[src/rtl/dict_arbiter.sv]
// Round-robin arbiter sharing one string-to-integer dictionary port between
// NUM_REQ requesters. One transaction in flight; a timeout guards a stuck
// dictionary. Every output comes straight from a flop.
module dict_arbiter #(
  parameter int unsigned NUM_REQ     = 2,
  parameter int unsigned KEY_WIDTH   = 8,
  parameter int unsigned KEY_LENGTH  = 8,
  parameter int unsigned VALUE_WIDTH = 32,
  parameter int unsigned TIMEOUT     = 255
) (
  input  logic                                   i_clk,
  input  logic                                   i_rst_n,
  input  logic [NUM_REQ-1:0]                     i_req,
  input  logic [NUM_REQ-1:0]                     i_op,
  input  logic [NUM_REQ*KEY_WIDTH*KEY_LENGTH-1:0] i_key,
  input  logic [NUM_REQ*VALUE_WIDTH-1:0]         i_value,
  output logic [NUM_REQ-1:0]                     o_ack,
  output logic [VALUE_WIDTH-1:0]                 o_rdata,
  output logic                                   o_err,
  output logic [NUM_REQ-1:0]                     o_grant,
  output logic                                   o_busy,
  output logic                                   o_dict_en,
  output logic                                   o_dict_op,
  output logic [KEY_WIDTH*KEY_LENGTH-1:0]        o_dict_key,
  output logic [VALUE_WIDTH-1:0]                 o_dict_value,
  input  logic                                   i_dict_done,
  input  logic [VALUE_WIDTH-1:0]                 i_dict_value
);

  localparam int unsigned KeyW = KEY_WIDTH * KEY_LENGTH;
  localparam int unsigned IdxW = (NUM_REQ > 1) ? $clog2(NUM_REQ) : 1;
  localparam int unsigned CntW = (TIMEOUT > 1) ? $clog2(TIMEOUT + 1) : 1;
  // Last counter value of a WAIT cycle that may still end without timing out.
  localparam logic [CntW-1:0] CntLast = CntW'(TIMEOUT - 1);

  typedef enum logic [1:0] {StIdle, StWait, StAck} state_e;

  state_e                 state_q, state_d;
  logic [NUM_REQ-1:0]     ack_q, ack_d;
  logic [NUM_REQ-1:0]     grant_q, grant_d;
  logic [VALUE_WIDTH-1:0] rdata_q, rdata_d;
  logic                   err_q, err_d;
  logic                   busy_q, busy_d;
  logic                   dict_en_q, dict_en_d;
  logic                   dict_op_q, dict_op_d;
  logic [KeyW-1:0]        dict_key_q, dict_key_d;
  logic [VALUE_WIDTH-1:0] dict_value_q, dict_value_d;
  logic [IdxW-1:0]        last_grant_q, last_grant_d;
  logic [CntW-1:0]        cnt_q, cnt_d;

  logic                   pick_valid;
  logic [IdxW-1:0]        pick_idx;
  logic [IdxW-1:0]        cand;
  int unsigned            idx;
  int unsigned            sel;

  // Round-robin search: first set request upward from last_grant+1, wrapping.
  always_comb begin
    pick_valid = 1'b0;
    pick_idx   = '0;
    cand       = '0;
    idx        = 0;
    for (int unsigned i = 0; i < NUM_REQ; i++) begin
      idx  = (32'(last_grant_q) + 32'd1 + i) % NUM_REQ;
      cand = IdxW'(idx);
      if (!pick_valid && i_req[cand]) begin
        pick_valid = 1'b1;
        pick_idx   = cand;
      end
    end
  end

  // Transaction FSM: next state and all registered outputs.
  always_comb begin
    state_d      = state_q;
    ack_d        = '0;
    grant_d      = grant_q;
    rdata_d      = rdata_q;
    err_d        = err_q;
    busy_d       = busy_q;
    dict_en_d    = dict_en_q;
    dict_op_d    = dict_op_q;
    dict_key_d   = dict_key_q;
    dict_value_d = dict_value_q;
    last_grant_d = last_grant_q;
    cnt_d        = cnt_q;
    sel          = 32'(pick_idx);

    unique case (state_q)
      StIdle: begin
        if (pick_valid) begin
          state_d      = StWait;
          grant_d      = {{(NUM_REQ-1){1'b0}}, 1'b1} << pick_idx;
          busy_d       = 1'b1;
          dict_en_d    = 1'b1;
          dict_op_d    = i_op[pick_idx];
          dict_key_d   = i_key[sel*KeyW +: KeyW];
          dict_value_d = i_value[sel*VALUE_WIDTH +: VALUE_WIDTH];
          last_grant_d = pick_idx;
          cnt_d        = '0;
        end
      end
      StWait: begin
        // Done is checked first so it wins over a coincident timeout.
        if (i_dict_done) begin
          state_d   = StAck;
          dict_en_d = 1'b0;
          rdata_d   = dict_op_q ? i_dict_value : '0;
          err_d     = 1'b0;
          ack_d     = grant_q;
        end else if ((TIMEOUT != 0) && (cnt_q == CntLast)) begin
          state_d   = StAck;
          dict_en_d = 1'b0;
          rdata_d   = '0;
          err_d     = 1'b1;
          ack_d     = grant_q;
        end else begin
          cnt_d = cnt_q + 1'b1;
        end
      end
      StAck: begin
        state_d = StIdle;
        grant_d = '0;
        busy_d  = 1'b0;
        err_d   = 1'b0;
        rdata_d = '0;
        cnt_d   = '0;
      end
      default: state_d = StIdle;
    endcase
  end

  // State register; reset points the round-robin search at requester 0.
  always_ff @(posedge i_clk or negedge i_rst_n) begin
    if (!i_rst_n) begin
      state_q      <= StIdle;
      ack_q        <= '0;
      grant_q      <= '0;
      rdata_q      <= '0;
      err_q        <= 1'b0;
      busy_q       <= 1'b0;
      dict_en_q    <= 1'b0;
      dict_op_q    <= 1'b0;
      dict_key_q   <= '0;
      dict_value_q <= '0;
      last_grant_q <= IdxW'(NUM_REQ - 1);
      cnt_q        <= '0;
    end else begin
      state_q      <= state_d;
      ack_q        <= ack_d;
      grant_q      <= grant_d;
      rdata_q      <= rdata_d;
      err_q        <= err_d;
      busy_q       <= busy_d;
      dict_en_q    <= dict_en_d;
      dict_op_q    <= dict_op_d;
      dict_key_q   <= dict_key_d;
      dict_value_q <= dict_value_d;
      last_grant_q <= last_grant_d;
      cnt_q        <= cnt_d;
    end
  end

  assign o_ack        = ack_q;
  assign o_rdata      = rdata_q;
  assign o_err        = err_q;
  assign o_grant      = grant_q;
  assign o_busy       = busy_q;
  assign o_dict_en    = dict_en_q;
  assign o_dict_op    = dict_op_q;
  assign o_dict_key   = dict_key_q;
  assign o_dict_value = dict_value_q;

endmodule

[config.mk]
export PLATFORM = asap7
export DESIGN_NAME = dict_arbiter
export DESIGN_NICKNAME = d
export VERILOG_FILES = /design/src/rtl/dict_arbiter.sv
export SDC_FILE = /design/constraint.sdc
export NUM_CORES = 1
export LEC_CHECK = 0
export ABC_AREA = 1
export BUFFER_PORTS_ARGS = -buffer_cell BUFx2_ASAP7_75t_R
export CORE_MARGIN = 0.75
export CORE_UTILIZATION = 53
export CORNER = BC
export DETAILED_ROUTE_END_ITERATION = 10
export PLACE_DENSITY = 0.91
export RECOVER_POWER = 100
export SLEW_MARGIN = 20
export SYNTH_ARGS = -nofsm -noshare
export SYNTH_HDL_FRONTEND = slang
export SYNTH_SLANG_ARGS = --single-unit
[constraint.sdc]
# times in ps, capacitances in fF
create_clock -name i_clk -period 370 [get_ports i_clk]
set_input_delay 92.5 -clock i_clk [delete_from_list [all_inputs] [get_ports i_clk]]
set_output_delay 92.5 -clock i_clk [all_outputs]
set_load 5 [all_outputs]
==> run_results.csv, run 1 <==
group,metric,value,unit
critical_path,crit_buf_inv,2,
synth,synth.most_common_cell,"AO21x1",
power_and_ir_drop,p_per_area,26600,nW/um^2
critical_path,slowest_stage,"INVx1",
critical_path,cp_common_cell,"AO21x1",
timing,setup_viol,0,
global_routing,grt-ovfl-total,0,
detailed_routing,via_count,8756,
floorplan,num_rows,52,
floorplan,boundaryPins,367,
timing,hold_viol_final,0,
finish,area_delta_synth_final,37.2,%
global_routing,grt_pass1_wl,4190,um
critical_path,critPathTopFamily,"buffers and inverters",
critical_path,cp-end-kind,"register",
finish,diodes,0,
clock_network,cts_sinks,147,
finish,drive_gt1_frac,0.326,
synth,synthFlopType,"DFFASRHQNx1",
floorplan,design.core.area,198,um^2
clock_network,clk_latency,63,ps
floorplan,die_w,15.6,um
clock_network,clockBufferDepth,2,
detailed_routing,drt-total-wl,2720,um
global_routing,grt_pass1_vias,8564,
power_and_ir_drop,power_leakage,0.0648,uW
synth,synthCells,774,
synth,syn-cell-area,106,um^2
critical_path,cp_data_required_time,424,ps
critical_path,arrival,354,ps
finish,final_net_count,1509,
synth,synth.yosys.warnings,1,
critical_path,slowest_delay,75,ps
finish,design_area,145,um^2
placed_design,placed_area,140,um^2
critical_path,crit_chain,"NAND2x2, NOR2x1, NAND2x1, INVx1, BUFx6f, AO21x1, AO21x1",
critical_path,critPathMaxFanout,40,
detailed_routing,route.m3.wl,1260,um
timing,fmax,3330,MHz
critical_path,timing.setup.critical_path_class,"reg -> reg",
synth,ys_ff_latch,147,
synth,synth_top_area_share,0.528,
synth,yosysUniqueCellTypes,24,
timing,tightest_slew,214,ps
detailed_routing,drt-vias-per-instance,6.28,
timing,maxSlewViolCount,0,
status,status,"complete, no violations",
floorplan,start_util,0.533,
detailed_routing,m4_length,419,um
floorplan,dieArea,244,um^2
placed_design,dp_hpwl,2130,um
detailed_routing,m2_length,781,um
synth,ys_seq_area_frac,0.528,
detailed_routing,antenna_left,0,
global_routing,grt_usage,0.135,
clock_network,cts_tree,"built",
synth,async_flop_share,1.00,
power_and_ir_drop,ir_worst_vdd,6.50,mV
timing,fin_tns_setup,0,ps
detailed_routing,wl_per_cell,1.95,um
clock_network,cts_setup_buffers,0,
detailed_routing,drt_pass1_iterations,4,
clock_network,clk_pin_slew,12,ps
global_routing,grt_max_degree,100,
placed_design,io_buffers,366,
detailed_routing,drcViolationCount,0,
clock_network,post_cts_resized,0,
critical_path,reg2reg_slack,70,ps
synth,yosysTopAreaCell,"DFFASRHQNx1",
timing,slew_headroom,0.333,
timing,period_share,0.811,
clock_network,hold_buffers,0,
clock_network,cts-root-buf,"BUFx4",
synth,synthTopCellsByCount,"AO21x1 (202), INVx1 (151), DFFASRHQNx1 (147)",
detailed_routing,drt-initial-drc-count,226,
flow_run,drv_cap,0,
clock_network,cts.htree.levels,4,
timing,fin_worst_skew,4.74,ps
timing,rsz0062_at_grt,"false",
floorplan,die_h,15.6,um
synth,yosys-top-cells-area,"DFFASRHQNx1 (53%), AO21x1 (17%), NOR2x1 (9.0%), INVx1 (6.3%), OAI21x1 (4.8%)",
placed_design,place_congestion,0.578,
worst_hold_path,hold_path_class,"reg -> reg",
clock_network,numCtsBuffers,17,
critical_path,cp-start-kind,"register",
synth,avgSynthCellArea,0.136,um^2
timing,fin_crit,300,ps
[through the flow]
step | hold WS [ps] | setup WS [ps] | power [uW] | util | std cells
global route | 38.3 | 61.6 | 3960 | 0.732 | 1394
global placement | 37.8 | 95.0 | 3250 | 0.706 | 1362
detailed placement | 38.1 | 87.8 | 3280 | 0.706 | 1362
CTS | 38.3 | 123 | 3850 | 0.732 | 1393
floorplan | 36.9 | 141 | 2770 | - | 920
finish | 38.0 | 69.8 | 3850 | 0.732 | 1394
[path summary, 6_finish.rpt]
kind                                   to       start  cells past startpoint
setup reg to reg           o_dict_key[24]  state_q[1]                      7
max in group asynchronous     o_rdata[21]     i_rst_n                      2
min in group asynchronous        cnt_q[2]     i_rst_n                      1
hold / removal                 o_rdata[2]  o_rdata[2]                      1
hold reg to reg                o_rdata[2]  o_rdata[2]                      1
setup / recovery           o_dict_key[24]  state_q[1]                      7
[cells in the final DEF, fill, tap and decap left out]
cell type and count:
AND2x2 4, AND3x1 2, AO21x1 202, AOI21x1 8, BUFx10 16, BUFx12 2, BUFx16f 1, BUFx2 372
BUFx3 1, BUFx4 1, BUFx6f 3, BUFx8 2, DFFASRHQNx1 147, INVx1 153, INVx2 2, INVx3 4
INVx4 3, INVx5 3, NAND2x1 53, NAND2x2 1, NAND3x1 1, NOR2x1 110, NOR3x1 1, OA21x2 3
OAI21x1 43, OAI22x1 2, OR2x2 2, TIEHIx1 147, XNOR2x2 1
[where the power goes]
part	switching, uW	internal (uW)	total [uW]
clock network	248	331	578
logic	1190	841	2030
registers	241	1000	1240
[layer usage]
metal  GRT usage  vias to the layer above  part of all wire
M7             0                        -                 0
M6             0                        2                 0
M5        0.0735                        6             0.094
M4        0.0629                      267              0.15
M3         0.256                      814              0.46
M2         0.280                     4404              0.29
M1             -                     3263                 -
[logic make-up after synthesis]
family,synth area share
AO/OA/AOI/OAI,0.229
XOR/XNOR,0.00152
buffers and inverters,0.0939
flip-flops,0.528
other,0.000414
AND/OR/NAND/NOR,0.147
[flip-flops by register name, summed over array words and instances, names as in the netlist]
register      flops
cnt_q             8
last_grant_q      1
o_ack             2
o_busy            1
o_dict_en         1
o_dict_key       64
o_dict_op         1
o_dict_value     32
o_err             1
o_grant           2
o_rdata          32
state_q           2
[layout make-up]
type / count / area [um^2]
inverter: 155 / 6.81
sequential: 147 / 55.7
tie: 147 / 6.43
clock inverter: 10 / 0.860
clock buffer: 21 / 4.18
multi-input combinational: 433 / 39.8
fill: 955 / 53.1
tap: 104 / 3.03
timing repair buffer: 377 / 28.0
No activity file was read; power rests on OpenSTA's default activity.
==> inputs of run 2 (changes only) <==
--- a/config.mk
+++ b/config.mk
@@ -8,10 +8,10 @@
 export ABC_AREA = 1
 export BUFFER_PORTS_ARGS = -buffer_cell BUFx2_ASAP7_75t_R
 export CORE_MARGIN = 0.75
-export CORE_UTILIZATION = 53
+export CORE_UTILIZATION = 45
 export CORNER = BC
 export DETAILED_ROUTE_END_ITERATION = 10
-export PLACE_DENSITY = 0.91
+export PLACE_DENSITY = 0.83
 export RECOVER_POWER = 100
 export SLEW_MARGIN = 20
 export SYNTH_ARGS = -nofsm -noshare
==> constraint.sdc (replaced) <==
# times in ps, capacitances in fF
create_clock -name i_clk -period 250 [get_ports i_clk]
set_input_delay 62.5 -clock i_clk [delete_from_list [all_inputs] [get_ports i_clk]]
set_output_delay 62.5 -clock i_clk [all_outputs]
set_load 5 [all_outputs]
==> run 2 against run 1 <==
Total power rose by 47%. First-iteration DRC count is 29% lower. Via count decreased by 0.73%. Sequential power increased by 48%. Clock-buffer cell count decreased by 1. Routed wire length decreased by 0.66%. Clock power up 42%. Final area is 0.64% higher. Sequential cell count unchanged.
==> run_results.csv, run 2 (synthesis results as in run 1) <==
group,metric,value,unit
timing,slew_headroom,0.582,
power_and_ir_drop,p_per_area,38800,nW/um^2
worst_hold_path,hold_path_depth,2,
placed_design,dp_hpwl,2120,um
critical_path,timing.setup.critical_path_class,"reg -> reg",
finish,num-fill-cells,1244,
timing,setup_viol,0,
global_routing,grt-ovfl-total,0,
finish,area_delta_synth_final,38.1,%
clock_network,clk_latency,63,ps
power_and_ir_drop,ir_worst_vdd,11.1,mV
detailed_routing,via_count,8692,
placed_design,placed_area,141,um^2
critical_path,cp_data_required_time,306,ps
timing,fin_crit,237,ps
finish,final_cell_mix,"BUFx2 (374), AO21x1 (202), INVx1 (152)",
detailed_routing,antenna_left,0,
critical_path,critPathMaxFanout,54,
critical_path,arrival,293,ps
detailed_routing,drt_pass1_iterations,4,
floorplan,dieArea,283,um^2
global_routing,grt_pass1_vias,8483,
timing,tightest_slew,134,ps
detailed_routing,drcViolationCount,0,
finish,utilization,0.631,
detailed_routing,drt-total-wl,2700,um
placed_design,io_buffers,366,
clock_network,cts_sinks,147,
critical_path,crit_chain,"NAND2x2, NOR2x1, NAND2x1, INVx2, BUFx3, AO21x1, AO21x1",
critical_path,cp_common_cell,"AO21x1",
clock_network,hold_buffers,0,
power_and_ir_drop,power_leakage,0.0651,uW
floorplan,die_w,16.8,um
floorplan,die_h,16.8,um
finish,diodes,0,
timing,fin_tns_setup,0,ps
clock_network,cts_tree,"built",
detailed_routing,wl_per_cell,1.92,um
timing,period_share,0.946,
global_routing,grt_max_degree,55,
timing,finalWorstSetupSlack,13.5,ps
status,status,"complete, no violations",
timing,fmax,4230,MHz
critical_path,cp-end-kind,"register",
timing,hold_viol_final,0,
finish,layout_commonest_cell,"BUFx2",
worst_hold_path,hold_path_class,"in -> reg",
clock_network,numCtsBuffers,17,
finish,design_area,146,um^2
timing,rsz0062_at_grt,"false",
placed_design,post-place-ws,32.2,ps
placed_design,dp.cells,1381,
finish,largest_register_ffs,64,
detailed_routing,drt-initial-drc-count,160,
timing,fin_worst_skew,4.54,ps
floorplan,num_rows,56,
finish,final_net_count,1519,
floorplan,boundaryPins,367,
critical_path,ff2ff_path_depth,7,
flow_run,drv_cap,0,
global_routing,grt_pass1_wl,4160,um
timing,maxSlewViolCount,0,
floorplan,design.core.area,231,um^2
clock_network,clockBufferDepth,2,
placed_design,place_congestion,0.596,
critical_path,slowest_delay,63,ps
finish,drive_gt1_frac,0.332,
critical_path,cp-start-kind,"register",
clock_network,cts.htree.levels,4,
finish,stdcell_count,1412,
global_routing,grt_usage,0.115,
floorplan,start_util,0.457,
critical_path,slowest_stage,"DFFASRHQNx1",
clock_network,cts_setup_buffers,0,
clock_network,cts-root-buf,"BUFx4",
detailed_routing,drt-vias-per-instance,6.16,
clock_network,clk_pin_slew,16,ps
clock_network,post_cts_resized,0,
## run 2: cell types whose count changed in the layout (fill, tap and decap cells not counted), sizes merged
cell / previous run / this run
CKINVDC: 0 / 1
BUF: 398 / 407
## run 2: area by class of cell
class                           instances  area [um^2]  area share
Tie cell                              147         6.43      0.0441
Timing Repair Buffer                  387         28.7       0.197
Clock buffer                           20         3.85      0.0264
Tap cell                              112         3.27      0.0224
Sequential cell                       147         55.7       0.382
Multi-Input combinational cell        433         39.8       0.273
Inverter                              155         6.82      0.0468
Clock inverter                         11         1.14     0.00780
## run 2: worst paths after layout
check	start	end	slack (ps)
max	state_q[1]	o_dict_value[6]	13
min	i_key[64]	o_dict_key[0]	10
max reg2reg	state_q[1]	o_dict_value[6]	13
min reg2reg	o_rdata[2]	o_rdata[2]	38
max in group asynchronous	i_rst_n	o_dict_key[9]	115
min in group asynchronous	i_rst_n	o_rdata[29]	19
## run 2: critical path, delay by kind of cell (launching register included)
kind	cells	cell delay, ps
flip-flops	1	63
AO/OA/AOI/OAI	2	51
AND/OR/NAND/NOR	3	51
buffers and inverters	2	36
## run 2: power breakdown
group	internal [uW]	switching, uW
sequential	1480	343
clock	453	368
combinational	1250	1760
total	3180	2470
## run 2: stage by stage
stage	power, uW	hold WS [ps]
after floorplan	4100	36.7
after global placement	4830	37.7
after detailed placement	4870	38.1
after CTS	5690	8.88
after global routing	5830	8.07
final	5650	10.5
## run 2: metal layers
layer | track usage | vias to the layer above | routed length [um]
M1 | - | 3283 | -
M2 | 0.252 | 4408 | 860
M3 | 0.208 | 734 | 1190
M4 | 0.0442 | 263 | 370
M5 | 0.0710 | 2 | 279
M6 | 0 | 2 | 0
M7 | 0 | - | 1
